File: src/rtl/mem_port_arbiter_pkg.sv
// Shared widths and enums for the memory port arbiter (package arb_pkg).
package arb_pkg;

    localparam int ADDR_W = 12;
    localparam int DATA_W = 16;
    localparam int LEN_W  = 4;

    typedef enum logic {
        IDLE,
        BURST
    } state_e;

    typedef enum logic {
        PORT_CPU,
        PORT_DMA
    } port_e;

endpackage

File: src/rtl/mem_port_arbiter_if.sv
// Bundle of the CPU, DMA and RAM-side signals of the memory port arbiter.
interface mem_port_arbiter_if;
    import arb_pkg::*;

    logic              cpu_req;
    logic              cpu_w;
    logic [ADDR_W-1:0] cpu_addr;
    logic [DATA_W-1:0] cpu_wdata;
    logic              cpu_gnt;
    logic              cpu_rvalid;
    logic [DATA_W-1:0] cpu_rdata;

    logic              dma_req;
    logic              dma_w;
    logic [ADDR_W-1:0] dma_addr;
    logic [LEN_W-1:0]  dma_len;
    logic [DATA_W-1:0] dma_wdata;
    logic              dma_gnt;
    logic              dma_done;
    logic              dma_rvalid;
    logic [DATA_W-1:0] dma_rdata;

    logic [ADDR_W-1:0] mem_addr;
    logic              mem_r;
    logic              mem_w;
    logic [DATA_W-1:0] mem_wdata;
    logic [DATA_W-1:0] mem_rdata;

    // Arbiter side
    modport slave (
        input  cpu_req, cpu_w, cpu_addr, cpu_wdata,
        input  dma_req, dma_w, dma_addr, dma_len, dma_wdata,
        input  mem_rdata,
        output cpu_gnt, cpu_rvalid, cpu_rdata,
        output dma_gnt, dma_done, dma_rvalid, dma_rdata,
        output mem_addr, mem_r, mem_w, mem_wdata
    );

    // Requester / RAM side
    modport master (
        output cpu_req, cpu_w, cpu_addr, cpu_wdata,
        output dma_req, dma_w, dma_addr, dma_len, dma_wdata,
        output mem_rdata,
        input  cpu_gnt, cpu_rvalid, cpu_rdata,
        input  dma_gnt, dma_done, dma_rvalid, dma_rdata,
        input  mem_addr, mem_r, mem_w, mem_wdata
    );

endinterface

File: src/rtl/mem_burst_ctr.sv
// DMA burst beat counter: latches base/len on beat 0 and produces the
// wrapped beat address plus a final-beat flag for the following beats.
module mem_burst_ctr
    import arb_pkg::*;
(
    input  logic              clk,
    input  logic              rst,
    input  logic              start,
    input  logic              step,
    input  logic [ADDR_W-1:0] base,
    input  logic [LEN_W-1:0]  len,
    output logic [ADDR_W-1:0] addr,
    output logic              last
);

    logic [ADDR_W-1:0] base_q;
    logic [LEN_W-1:0]  len_q;
    logic [LEN_W-1:0]  cnt_q;

    // Beat 0 is consumed in the start cycle, so the count resumes at 1
    always_ff @(posedge clk) begin
        if (rst) begin
            base_q <= '0;
            len_q  <= '0;
            cnt_q  <= '0;
        end else if (start) begin
            base_q <= base;
            len_q  <= len;
            cnt_q  <= (len == '0) ? '0 : LEN_W'(1);
        end else if (step) begin
            cnt_q  <= last ? '0 : cnt_q + 1'b1;
        end
    end

    assign addr = base_q + ADDR_W'(cnt_q);
    assign last = (cnt_q == len_q);

endmodule

File: src/rtl/mem_port_arbiter.sv
// Single-port RAM arbiter between a CPU word port and a DMA burst port.
// Define ARB_RR_EN for round-robin tie breaking; default is CPU priority.
module mem_port_arbiter
    import arb_pkg::*;
(
    input  logic               clk,
    input  logic               rst,
    mem_port_arbiter_if.slave  bus
);

    state_e            state_q, state_d;
    port_e             prio;
    logic              in_idle;
    logic              cpu_win;
    logic              cpu_gnt, dma_gnt, dma_done;
    logic              abort, start, step;
    logic              ctr_clr;
    logic [ADDR_W-1:0] burst_addr;
    logic              burst_last;
    logic              dma_w_q;
    logic              dma_w_eff;
    logic [ADDR_W-1:0] mem_addr;
    logic [DATA_W-1:0] mem_wdata;
    logic              mem_r, mem_w;
    logic              cpu_rd_p0, dma_rd_p0;
    logic              cpu_rvalid_p1, dma_rvalid_p1;
    logic [DATA_W-1:0] cpu_rdata_p1, dma_rdata_p1;

    assign in_idle = (state_q == IDLE);

`ifdef ARB_RR_EN
    port_e prio_q;

    // Priority goes to whichever port was not granted most recently
    always_ff @(posedge clk) begin
        if (rst) begin
            prio_q <= PORT_CPU;
        end else if (cpu_gnt) begin
            prio_q <= PORT_DMA;
        end else if (dma_gnt || abort) begin
            prio_q <= PORT_CPU;
        end
    end

    assign prio = prio_q;
`else
    assign prio = PORT_CPU;
`endif

    assign cpu_win = bus.cpu_req && (!bus.dma_req || (prio == PORT_CPU));

    always_ff @(posedge clk) begin
        if (rst) begin
            state_q <= IDLE;
        end else begin
            state_q <= state_d;
        end
    end

    always_comb begin
        state_d  = state_q;
        cpu_gnt  = 1'b0;
        dma_gnt  = 1'b0;
        dma_done = 1'b0;
        abort    = 1'b0;
        start    = 1'b0;
        step     = 1'b0;
        if (!rst) begin
            case (state_q)
                IDLE: begin
                    if (cpu_win) begin
                        cpu_gnt = 1'b1;
                    end else if (bus.dma_req) begin
                        dma_gnt = 1'b1;
                        start   = 1'b1;
                        if (bus.dma_len == '0) begin
                            dma_done = 1'b1;
                        end else begin
                            state_d = BURST;
                        end
                    end
                end
                BURST: begin
                    if (bus.dma_req) begin
                        dma_gnt = 1'b1;
                        step    = 1'b1;
                        if (burst_last) begin
                            dma_done = 1'b1;
                            state_d  = IDLE;
                        end
                    end else begin
                        abort   = 1'b1;
                        state_d = IDLE;
                    end
                end
                default: state_d = IDLE;
            endcase
        end
    end

    assign ctr_clr = rst || abort;

    mem_burst_ctr u_ctr (
        .clk   (clk),
        .rst   (ctr_clr),
        .start (start),
        .step  (step),
        .base  (bus.dma_addr),
        .len   (bus.dma_len),
        .addr  (burst_addr),
        .last  (burst_last)
    );

    always_ff @(posedge clk) begin
        if (rst) begin
            dma_w_q <= 1'b0;
        end else if (start) begin
            dma_w_q <= bus.dma_w;
        end
    end

    // Direction comes live from the port on beat 0, latched afterwards
    assign dma_w_eff = in_idle ? bus.dma_w : dma_w_q;

    always_comb begin
        mem_addr  = '0;
        mem_wdata = '0;
        mem_r     = 1'b0;
        mem_w     = 1'b0;
        if (cpu_gnt) begin
            mem_addr = bus.cpu_addr;
            mem_r    = !bus.cpu_w;
            mem_w    = bus.cpu_w;
            if (bus.cpu_w) begin
                mem_wdata = bus.cpu_wdata;
            end
        end else if (dma_gnt) begin
            mem_addr = in_idle ? bus.dma_addr : burst_addr;
            mem_r    = !dma_w_eff;
            mem_w    = dma_w_eff;
            if (dma_w_eff) begin
                mem_wdata = bus.dma_wdata;
            end
        end
    end

    assign cpu_rd_p0 = cpu_gnt && !bus.cpu_w;
    assign dma_rd_p0 = dma_gnt && !dma_w_eff;

    // Read return stage: capture RAM data one cycle after the grant
    always_ff @(posedge clk) begin
        if (rst) begin
            cpu_rvalid_p1 <= 1'b0;
            dma_rvalid_p1 <= 1'b0;
            cpu_rdata_p1  <= '0;
            dma_rdata_p1  <= '0;
        end else begin
            cpu_rvalid_p1 <= cpu_rd_p0;
            dma_rvalid_p1 <= dma_rd_p0;
            if (cpu_rd_p0) begin
                cpu_rdata_p1 <= bus.mem_rdata;
            end
            if (dma_rd_p0) begin
                dma_rdata_p1 <= bus.mem_rdata;
            end
        end
    end

    assign bus.cpu_gnt    = cpu_gnt;
    assign bus.dma_gnt    = dma_gnt;
    assign bus.dma_done   = dma_done;
    assign bus.mem_addr   = mem_addr;
    assign bus.mem_r      = mem_r;
    assign bus.mem_w      = mem_w;
    assign bus.mem_wdata  = mem_wdata;
    assign bus.cpu_rvalid = cpu_rvalid_p1;
    assign bus.cpu_rdata  = cpu_rdata_p1;
    assign bus.dma_rvalid = dma_rvalid_p1;
    assign bus.dma_rdata  = dma_rdata_p1;

endmodule

File: src/flat_wrapper.sv
// flat-port wrapper written by rule: the top's interface ports become plain ports
module mem_port_arbiter_flat import arb_pkg::*;
  (clk, rst, bus_cpu_req, bus_cpu_w, bus_cpu_addr, bus_cpu_wdata, bus_dma_req, bus_dma_w, bus_dma_addr, bus_dma_len, bus_dma_wdata, bus_mem_rdata, bus_cpu_gnt, bus_cpu_rvalid, bus_cpu_rdata, bus_dma_gnt, bus_dma_done, bus_dma_rvalid, bus_dma_rdata, bus_mem_addr, bus_mem_r, bus_mem_w, bus_mem_wdata);
  mem_port_arbiter_if bus_i ();
  input  logic clk;
  input  logic rst;
  input wire logic [$bits(bus_i.cpu_req)-1:0] bus_cpu_req;
  input wire logic [$bits(bus_i.cpu_w)-1:0] bus_cpu_w;
  input wire logic [$bits(bus_i.cpu_addr)-1:0] bus_cpu_addr;
  input wire logic [$bits(bus_i.cpu_wdata)-1:0] bus_cpu_wdata;
  input wire logic [$bits(bus_i.dma_req)-1:0] bus_dma_req;
  input wire logic [$bits(bus_i.dma_w)-1:0] bus_dma_w;
  input wire logic [$bits(bus_i.dma_addr)-1:0] bus_dma_addr;
  input wire logic [$bits(bus_i.dma_len)-1:0] bus_dma_len;
  input wire logic [$bits(bus_i.dma_wdata)-1:0] bus_dma_wdata;
  input wire logic [$bits(bus_i.mem_rdata)-1:0] bus_mem_rdata;
  output wire logic [$bits(bus_i.cpu_gnt)-1:0] bus_cpu_gnt;
  output wire logic [$bits(bus_i.cpu_rvalid)-1:0] bus_cpu_rvalid;
  output wire logic [$bits(bus_i.cpu_rdata)-1:0] bus_cpu_rdata;
  output wire logic [$bits(bus_i.dma_gnt)-1:0] bus_dma_gnt;
  output wire logic [$bits(bus_i.dma_done)-1:0] bus_dma_done;
  output wire logic [$bits(bus_i.dma_rvalid)-1:0] bus_dma_rvalid;
  output wire logic [$bits(bus_i.dma_rdata)-1:0] bus_dma_rdata;
  output wire logic [$bits(bus_i.mem_addr)-1:0] bus_mem_addr;
  output wire logic [$bits(bus_i.mem_r)-1:0] bus_mem_r;
  output wire logic [$bits(bus_i.mem_w)-1:0] bus_mem_w;
  output wire logic [$bits(bus_i.mem_wdata)-1:0] bus_mem_wdata;
  assign bus_i.cpu_req = bus_cpu_req;
  assign bus_i.cpu_w = bus_cpu_w;
  assign bus_i.cpu_addr = bus_cpu_addr;
  assign bus_i.cpu_wdata = bus_cpu_wdata;
  assign bus_i.dma_req = bus_dma_req;
  assign bus_i.dma_w = bus_dma_w;
  assign bus_i.dma_addr = bus_dma_addr;
  assign bus_i.dma_len = bus_dma_len;
  assign bus_i.dma_wdata = bus_dma_wdata;
  assign bus_i.mem_rdata = bus_mem_rdata;
  assign bus_cpu_gnt = bus_i.cpu_gnt;
  assign bus_cpu_rvalid = bus_i.cpu_rvalid;
  assign bus_cpu_rdata = bus_i.cpu_rdata;
  assign bus_dma_gnt = bus_i.dma_gnt;
  assign bus_dma_done = bus_i.dma_done;
  assign bus_dma_rvalid = bus_i.dma_rvalid;
  assign bus_dma_rdata = bus_i.dma_rdata;
  assign bus_mem_addr = bus_i.mem_addr;
  assign bus_mem_r = bus_i.mem_r;
  assign bus_mem_w = bus_i.mem_w;
  assign bus_mem_wdata = bus_i.mem_wdata;
  mem_port_arbiter u_core (.clk(clk), .rst(rst), .bus(bus_i));
endmodule
File: config.mk
export PLATFORM = ihp-sg13g2
export DESIGN_NAME = mem_port_arbiter_flat
export DESIGN_NICKNAME = d
export VERILOG_FILES = /design/src/rtl/mem_port_arbiter_pkg.sv /design/src/rtl/mem_port_arbiter_if.sv /design/src/rtl/mem_burst_ctr.sv /design/src/rtl/mem_port_arbiter.sv /design/src/flat_wrapper.sv
export SDC_FILE = /design/constraint.sdc
export NUM_CORES = 1
export LEC_CHECK = 0
export BUFFER_PORTS_ARGS = -buffer_cell sg13g2_buf_2
export CORE_AREA = 20 20 130 133
export CTS_CLUSTER_DIAMETER = 200
export CTS_CLUSTER_SIZE = 5
export DETAILED_ROUTE_END_ITERATION = 6
export DIE_AREA = 0 0 150 153
export GPL_TIMING_DRIVEN = 0
export PLACE_DENSITY = 0.95
export SKIP_CTS_REPAIR_TIMING = 1
export SKIP_LAST_GASP = 1
export SLEW_MARGIN = 20
export SYNTH_ARGS = -nofsm -noshare
export SYNTH_HDL_FRONTEND = slang
export SYNTH_HIERARCHICAL = 1
export SYNTH_SLANG_ARGS = --single-unit
export TNS_END_PERCENT = 30
File: constraint.sdc
create_clock -name clk -period 1.9 [get_ports clk]
set_input_delay 0.095 -clock clk [delete_from_list [all_inputs] [get_ports clk]]
set_output_delay 0.095 -clock clk [all_outputs]
set_load 0.05 [all_outputs]
==> key figures, run 1 <==
Outcome
  • Status: finished clean

Setup path
  • Register-to-register setup slack: 170 ps
  • CP bufs+invs: 6
  • CP max stage cell: buf_1
  • Critical Path, Cell by Cell: buf_16, nor4_2, buf_8, buf_1, buf_16, buf_1, nand2b_1, buf_2
  • CP top delay family: buffers and inverters
  • Critical setup path kind: reg2out
  • CP Max Fanout: 8
  • Startpoint types: flip-flop
  • CP Capture Type: primary output
  • Worst reg2reg startpoint: u_core/state_q
  • RR Endpoint: u_core/u_ctr/base_q[10]
  • Reg2reg path depth: 10
  • Worst endpoint required time: ~1800 ps
  • Crit path largest cell delay: 270 ps
  • Arr. time, crit path: ~1800 ps

Power and ir drop
  • P_leak: 263 nW
  • Total power draw: about 2.6 mW
  • Max VDD drop: 0.00523 V
  • Power Dens Cells: slightly below 300 nW/um^2

Route
  • DRT Pass-1 Iters: 4
  • Routed Antenna Nets: 0
  • Routed wl Metal4: 1030 um
  • Vias: about 3800
  • Average routed wire per standard cell: approximately 27 um
  • DRC viols: 0
  • Vias per cell: 5.78
  • Drt first-iter violations: 320
  • WL final: between 15000 and 20000 um
  • DR WL Metal3: 7450 um
  • DRT Metal2 WL: 9250 um

Global routing
  • Pin count of the biggest net entering global routing: 9
  • Initial antenna violation count: 0
  • First-pass GRT wire length: 26700 um
  • Vias in the first global route: 3799
  • GRT Util Overall: 0.104
  • Remaining Overflow, GRT: 0

Place
  • Final GP Congestion: around 0.64
  • IO buf count: about 150
  • DP HPWL: about 15000 um
  • Dpl cells: 654

Clocking
  • CTS buffer count: 9
  • H-tree Lvls: 3
  • Clk sinks: 56
  • CTS tree: built
  • CTS clk-pin slew, worst paths: 50 ps
  • Clock buffer depth: 2
  • CTS root buf: buf_4
  • Clk Latency, worst-skew pair: 240 ps

Die
  • Die ar.: between 20000 and 25000 sq um
  • Die Y: between 150 and 200 um
  • Core area: 12000 sq um
  • Cell Rows: 29
  • Num ports: 149
  • Die W: about 150 um
  • Initial core utilization: 0.553
  • # Taps: 0

Worst hold path
  • Worst min-delay path startpoint: bus_dma_addr[6]
  • Hold Path End: u_core/u_ctr/base_q[6]
  • Worst hold path depth: 3
  • HP Class: in2reg

Flow run
  • Max Cap Violations: 0

STA
  • # setup viols final: 0
  • Final min period: 1870 ps
  • Max-fanout violation count: 0
  • RSZ-0062 raised after global routing: yes
  • Least-Margin Pin Slew: 337 ps
  • Worst hold margin: between 40 and 50 ps
  • Fmax: 535 MHz
  • Fin. Hold Viols: 0
  • Slew Limit Fails: 0
  • Clock Skew: 5.20 ps
  • Fin crit share: 0.984
  • Rel. slew slack: 0.865

Logic synthesis
  • Most frequently used flop master after synthesis: dfrbpq_1
  • Cell variety after synth: 32
  • Synth Area per Inst: 15.6 sq um
  • Post-Syn Area: about 6600 sq um
  • Ys Warns: 5
  • Post-Syn Instances: 424
  • Synth Register Bits: between 50 and 60
  • Sequential area share after synthesis: 0.414

Layout
  • Commonest cells after routing, fill and taps aside: 148 x buf_2, 56 x tiehi, 55 x dfrbpq_1, 49 x nor2b_1, 47 x buf_1
  • Area Overhead vs Synth: 32.4%
  • Post-Layout Cell Count: 663
  • Commonest non-fill, non-tap cell in the layout: buf_2
  • Share of post-route cells with drive strength above 1: 0.284
  • Nets: roughly 750
  • Antenna Cells: 0
==> cells by family after synthesis <==
| group | synth area share |
|---|---|
| simple gates | 0.263 |
| compound gates | 0.106 |
| flops | 0.414 |
| buf+inv | 0.0824 |
| mux | 0.0903 |
| xor+xnor | 0.0416 |
| other cells | 0.00219 |
==> state kept, by name, summed over array words and instances, names as in the netlist <==
register               cells
u_core/bus.cpu_rdata      16
u_core/bus.cpu_rvalid      1
u_core/bus.dma_rdata      16
u_core/bus.dma_rvalid      1
u_core/dma_w_q             1
u_core/state_q             1
u_core/u_ctr/base_q       12
u_core/u_ctr/cnt_q         4
u_core/u_ctr/len_q         4
==> layer usage <==
metal	GRT usage	share of wire
Metal2	0.274	0.52
Metal3	0.152	0.42
Metal4	0.00237	0.058
Metal5	0	0
==> power breakdown <==
group / internal (mW) / switching, mW
clock network: 0.175 / 0.242
logic: 0.203 / 0.294
registers: 1.65 / 0.0188
==> worst min-delay path, delay by kind of cell <==
kind            cells  cell delay (ps)
buf+inv             1               60
simple gates        1               40
compound gates      1               50
==> cell type report <==
cell class              instances  area [sq um]
plain buffers                  34           474
clock buffers                   9           131
fillers                       544          3220
inverters                      11          65.3
multi-input cells             320          3370
flip-flops and latches         56          2750
tie cells                      56           406
repair buffers                177          1590
==> synthesized netlist by cell type, drive strengths merged (8+ instances only) <==
cell	number	area share
dfrbpq	56	0.41
nor2b	52	0.073
nand2	42	0.046
o21ai	36	0.049
buf	35	0.073
a21oi	34	0.047
mux2	33	0.090
nand2b	22	0.031
nand4	18	0.030
and2	14	0.019
nand3	14	0.019
nor2	13	0.014
xor2	12	0.026
inv	11	0.0098
nor3	8	0.012
==> how the worst max path moves through the flow <==
stage | end | startpoint | depth (start not counted)
after global placement | bus_mem_addr[11] | u_core/u_ctr/cnt_q[0] | 10
after floorplan | bus_mem_addr[10] | u_core/u_ctr/cnt_q[0] | 9
after global routing | bus_mem_addr[7] | u_core/u_ctr/cnt_q[0] | 12
after detailed placement | bus_mem_addr[10] | u_core/u_ctr/cnt_q[0] | 11
after CTS | bus_mem_addr[10] | u_core/u_ctr/cnt_q[0] | 11
final | bus_mem_r | u_core/state_q | 8
==> per-stage QoR <==
step                 util  setup slack [ps]  area (sq um)  TNS, ps
floorplan               -               315          7020        0
global placement    0.696               353          8350        0
detailed placement  0.714              96.4          8570        0
CTS                 0.725              -175          8700     -946
global route        0.732             -62.6          8780     -344
finish              0.732              30.4          8780        0
No activity file was read; power rests on OpenSTA's default activity.
==> run 2: changes to the inputs <==
--- a/config.mk
+++ b/config.mk
@@ -13,4 +13,4 @@
 export DIE_AREA = 0 0 150 153
-export GPL_TIMING_DRIVEN = 0
 export PLACE_DENSITY = 0.95
+export SETUP_SLACK_MARGIN = 0.4
 export SKIP_CTS_REPAIR_TIMING = 1
==> constraint.sdc (replaced) <==
create_clock -name clk -period 1.9 [get_ports clk]
set_input_delay 0.19 -clock clk [delete_from_list [all_inputs] [get_ports clk]]
set_output_delay 0.19 -clock clk [all_outputs]
set_load 0.05 [all_outputs]
==> key figures, run 2 (synthesis gave the netlist of run 1 again) <==
Outcome
  • Status: finished clean

Clocking
  • CTS clk-pin slew, worst paths: 50 ps (about the same)
  • CTS root buf: buf_4
  • Clock buffer depth: 2 (unchanged)
  • Clk Latency, worst-skew pair: 230 ps (about the same)
  • CTS buffer count: 9 (unchanged)
  • CTS tree: built
  • H-tree Lvls: 3 (unchanged)
  • Clk sinks: 56 (unchanged)

Layout
  • Commonest cells after routing, fill and taps aside: 143 x buf_2, 56 x tiehi, 49 x nor2b_1, 48 x dfrbpq_1, 48 x buf_1
  • Nets: 736 (-1.5%)
  • Area Overhead vs Synth: 28.7%
  • Antenna Cells: 0 (unchanged)
  • Share of post-route cells with drive strength above 1: 0.284 (about the same)
  • Commonest non-fill, non-tap cell in the layout: buf_2

Setup path
  • CP Max Fanout: 7 (-1)
  • Worst endpoint required time: 1710 ps (-90 ps)
  • Critical setup path kind: reg2out
  • Startpoint types: flip-flop
  • Arr. time, crit path: 1620 ps (-150 ps)
  • Register-to-register setup slack: 420 ps (+250 ps)
  • CP Capture Type: primary output

STA
  • # setup viols final: 0 (unchanged)
  • Setup TNS: 0 ps (unchanged)
  • Fmax: 554 MHz (+3.5%)
  • Fin. Hold Viols: 0 (unchanged)
  • Max-fanout violation count: 0 (unchanged)
  • Fin crit share: 0.951 (-0.0332)
  • Final min period: 1810 ps (-63.0 ps)
  • Clock Skew: 3.29 ps (-1.91 ps)
  • Slew Limit Fails: 0 (unchanged)
  • Least-Margin Pin Slew: 583 ps (+246 ps)
  • RSZ-0062 raised after global routing: yes
  • Rel. slew slack: 0.767 (-0.0980)

Global routing
  • Initial antenna violation count: 0 (unchanged)
  • Pin count of the biggest net entering global routing: 9 (unchanged)
  • Vias in the first global route: 3548 (-6.6%)
  • Remaining Overflow, GRT: 0 (unchanged)
  • First-pass GRT wire length: 24500 um (-8.2%)
  • GRT Util Overall: 0.0941 (-0.00984)

Die
  • # Taps: 0 (unchanged)
  • Core area: 12000 sq um (unchanged)
  • Die W: 150 um (unchanged)
  • Initial core utilization: 0.553 (unchanged)
  • Die ar.: 23000 sq um (unchanged)
  • Die Y: 153 um (unchanged)
  • Num ports: 149 (unchanged)
  • Cell Rows: 29 (unchanged)

Power and ir drop
  • P_leak: 268 nW (+2.0%)
  • Max VDD drop: 0.00494 V (-5.4%)
  • Total power draw: 2.55 mW (-1.1%)
  • Power Dens Cells: 299 nW/um^2 (+1.8%)

Route
  • WL final: 16800 um (-5.2%)
  • Average routed wire per standard cell: 25.8 um (-3.6%)
  • Vias: 3774 (-1.6%)
  • Vias per cell: 5.79 (about the same)
  • Routed Antenna Nets: 0 (unchanged)
  • Drt first-iter violations: 253 (-21%)
  • DRC viols: 0 (unchanged)
  • DRT Pass-1 Iters: 4 (unchanged)

Flow run
  • Max Cap Violations: 0 (unchanged)

Place
  • DP HPWL: 13500 um (-9.6%)
  • Final GP Congestion: 0.630 (-1.3%)
  • IO buf count: 148 (+1.4%)

Worst hold path
  • HP Class: in2reg
==> run 2: layout make-up <==
class | count | area, sq um
clock buffers | 9 | 131
fillers | 560 | 3460
inverters | 11 | 65.3
multi-input cells | 320 | 3380
flip-flops and latches | 56 | 2760
tie cells | 56 | 406
repair buffers | 200 | 1790
==> run 2: path summary, 6_finish.rpt <==
kind / start / endpoint / cells past startpoint
hold / removal: rst / u_core/dma_w_q / 2
setup reg to reg: u_core/state_q / u_core/u_ctr/cnt_q[0] / 8
hold reg to reg: u_core/u_ctr/len_q[0] / u_core/u_ctr/len_q[0] / 2
setup / recovery: u_core/u_ctr/cnt_q[1] / bus_mem_addr[10] / 10
==> run 2: per-stage QoR <==
| step | utilization | cells | setup WS [ps] | cell area, sq um | hold slack (ps) |
|---|---|---|---|---|---|
| 2_1_floorplan | - | 478 | 220 | 7020 | 291 |
| 5_1_grt | 0.711 | 652 | -69.2 | 8530 | 108 |
| 6_report | 0.711 | 652 | 93.4 | 8530 | 124 |
| 4_1_cts | 0.695 | 642 | -28.5 | 8340 | 112 |
| 3_5_place_dp | 0.684 | 633 | 245 | 8210 | 309 |
| 3_3_place_gp | 0.684 | 633 | 301 | 8210 | 302 |
==> run 2: power breakdown <==
part | switching, mW | total (mW) | internal (mW)
Sequential | 0.0195 | 1.67 | 1.65
Clock | 0.243 | 0.419 | 0.175
Combinational | 0.284 | 0.466 | 0.183
Total | 0.547 | 2.55 | 2.01
==> run 2: worst max-delay path: stages (launching register included) <==
cell and delay [ps]:
dfrbpq_2 220, nor2_1 200, nor4_2 100, nor4_2 190, buf_8 130, nor3_2 40
xor2_1 90, and2_1 110, a21oi_1 40, o21ai_1 110, buf_4 160
==> run 2: layer usage <==
metal | up-vias | global-route usage | wire length (um)
Metal4 | 2 | 0 | 724
Metal2 | 1746 | 0.254 | 9350
Metal5 | - | 0 | 5
Metal3 | 149 | 0.135 | 6730
Metal1 | 1877 | - | -
==> run 3: changes to the inputs <==
CORE_AREA = 20 20 140 143   (was 20 20 130 133)
DIE_AREA = 0 0 160 163   (was 0 0 150 153)
PLACE_DENSITY = 0.9   (was 0.95)
clock period = 1.5 ns   (was 1.9 ns; I/O delays follow)
==> key figures, run 3 (synthesis gave the netlist of run 1 again) <==
Route
  • Average routed wire per standard cell: 24.7 um (-4.0%)
  • Vias: 3763 (-0.29%)
  • Vias per cell: 5.50 (-5.0%)
  • DRC viols: 0 (unchanged)
  • Drt first-iter violations: 244 (-3.6%)
  • Routed Antenna Nets: 0 (unchanged)
  • DRT Pass-1 Iters: 4 (unchanged)
  • WL final: 16900 um (+0.67%)

Clocking
  • H-tree Lvls: 3 (unchanged)
  • CTS tree: built
  • CTS buffer count: 9 (unchanged)
  • CTS clk-pin slew, worst paths: 50 ps (about the same)
  • Clk sinks: 56 (unchanged)
  • Clk Latency, worst-skew pair: 240 ps (about the same)
  • Clock buffer depth: 2 (unchanged)
  • CTS root buf: buf_4

STA
  • Fmax: 562 MHz
  • Slew Limit Fails: 0 (unchanged)
  • Worst hold margin: 85.7 ps (-38.2 ps)
  • Fin crit share: 1.19
  • Clock Skew: 5.43 ps (+2.14 ps)
  • Setup TNS: -1840 ps (-1840 ps)
  • Least-Margin Pin Slew: 387 ps (-196 ps)
  • Fin. Hold Viols: 0 (unchanged)
  • Max-fanout violation count: 0 (unchanged)
  • # setup viols final: 9 (+9)
  • Final worst slack: -280 ps (-374 ps)
  • RSZ-0062 raised after global routing: yes
  • Final min period: ~1800 ps
  • Rel. slew slack: 0.846 (+0.0783)

Global routing
  • Initial antenna violation count: 0 (unchanged)
  • Pin count of the biggest net entering global routing: 9 (unchanged)
  • Vias in the first global route: 3645 (+2.7%)
  • GRT Util Overall: 0.0830 (-0.0111)
  • Remaining Overflow, GRT: 0 (unchanged)
  • First-pass GRT wire length: 24800 um (+1.4%)

Die
  • Initial core utilization: 0.474 (-0.0793)
  • Cell Rows: 31 (+6.9%)
  • Core area: 14000 sq um (+17%)
  • Die Y: 163 um (+6.5%)
  • # Taps: 0 (unchanged)
  • Die W: 160 um (+6.7%)
  • Die ar.: 26100 sq um (+14%)
  • Num ports: 149 (unchanged)

Layout
  • Final Core Density: 0.653 (-0.0588)
  • Fill cell count: 687 (+23%)
  • Area Overhead vs Synth: 37.8%
  • Nets: 761 (+3.4%)
  • Area of the multi-input gates: 3400 sq um (+0.59%)
  • Share of post-route cells with drive strength above 1: 0.307 (+0.0233)
  • Antenna Cells: 0 (unchanged)
  • Commonest non-fill, non-tap cell in the layout: buf_2
  • Register Area: 2750 sq um (-0.13%)
  • Commonest cells after routing, fill and taps aside: 133 x buf_2, 59 x buf_1, 56 x tiehi, 50 x dfrbpq_1, 49 x nor2b_1

Outcome
  • Failing checks: setup timing
  • Status: finished with violations

Power and ir drop
  • Power Dens Cells: 369 nW/um^2 (+23%)
  • P_leak: 368 nW (+37%)
  • Max VDD drop: 0.00797 V (+61%)

Place
  • DP HPWL: 13400 um (-0.94%)
  • IO buf count: 148 (unchanged)
  • Final GP Congestion: 0.633 (+0.41%)

Worst hold path
  • HP Class: in2reg

Setup path
  • Startpoint types: flip-flop
  • Critical setup path kind: reg2out
  • Arr. time, crit path: 1630 ps (about the same)
  • CP Max Fanout: 7 (unchanged)
  • CP Capture Type: primary output
  • Worst endpoint required time: 1350 ps (-360 ps)

Flow run
  • Max Cap Violations: 0 (unchanged)
-- run 3: changes by cell type in the layout (fill, tap and decap cells not counted), moves of 2 or more --
cell / delta
a21oi_2: +2
a21oi_1: -2
dfrbpq_2: -2
nor2_1: -3
buf_2: -10
dfrbpq_1: +2
nor2_2: +3
buf_4: +20
buf_8: +9
buf_16: +2
buf_1: +11
-- run 3: critical path: stages (launching register included) --
cell and delay [ps]:
dfrbpq_2 200, a22oi_1 180, nor4_2 80, nor4_2 210
buf_8 140, nor3_2 40, xor2_1 90, and2_1 110
a21oi_2 30, o21ai_1 140, buf_4 170
-- run 3: per-stage QoR --
step | area [sq um] | setup WS [ps] | total power, mW | std cells
global placement | 8350 | 52.2 | 2.70 | 646
detailed placement | 8350 | -45.7 | 2.72 | 646
global route | 9140 | -361 | 3.49 | 684
floorplan | 7050 | -132 | 2.53 | 478
finish | 9140 | -280 | 3.37 | 684
CTS | 8530 | -327 | 3.31 | 662
-- run 3: final timing paths --
kind	end	startpoint	depth (start not counted)	slack, ps
max	bus_mem_addr[10]	u_core/u_ctr/cnt_q[1]	10	-280
max reg2reg	u_core/u_ctr/len_q[1]	u_core/state_q	8	160
min reg2reg	u_core/u_ctr/len_q[3]	u_core/u_ctr/len_q[3]	2	330
min	u_core/dma_w_q	rst	2	90
-- run 3: layout make-up --
type / count / share of cell area
inverters: 11 / 0.00794
multi-input cells: 320 / 0.372
flip-flops and latches: 56 / 0.301
tie cells: 56 / 0.0445
clock buffers: 16 / 0.0198
repair buffers: 225 / 0.254
-- run 3: power by group --
group          internal [mW]  switching, mW
logic                  0.284          0.370
clock network          0.274          0.331
registers               2.09         0.0221
total                   2.65          0.723
-- run 3: routing by layer --
metal   vias up  part of all wire  wire [um]  global-route usage
Metal3      130              0.39       6590               0.116
Metal4        0             0.045        758            0.000176
Metal5        -                 0          0                   0
Metal2     1697              0.57       9570               0.231
Metal1     1936                 -          -                   -
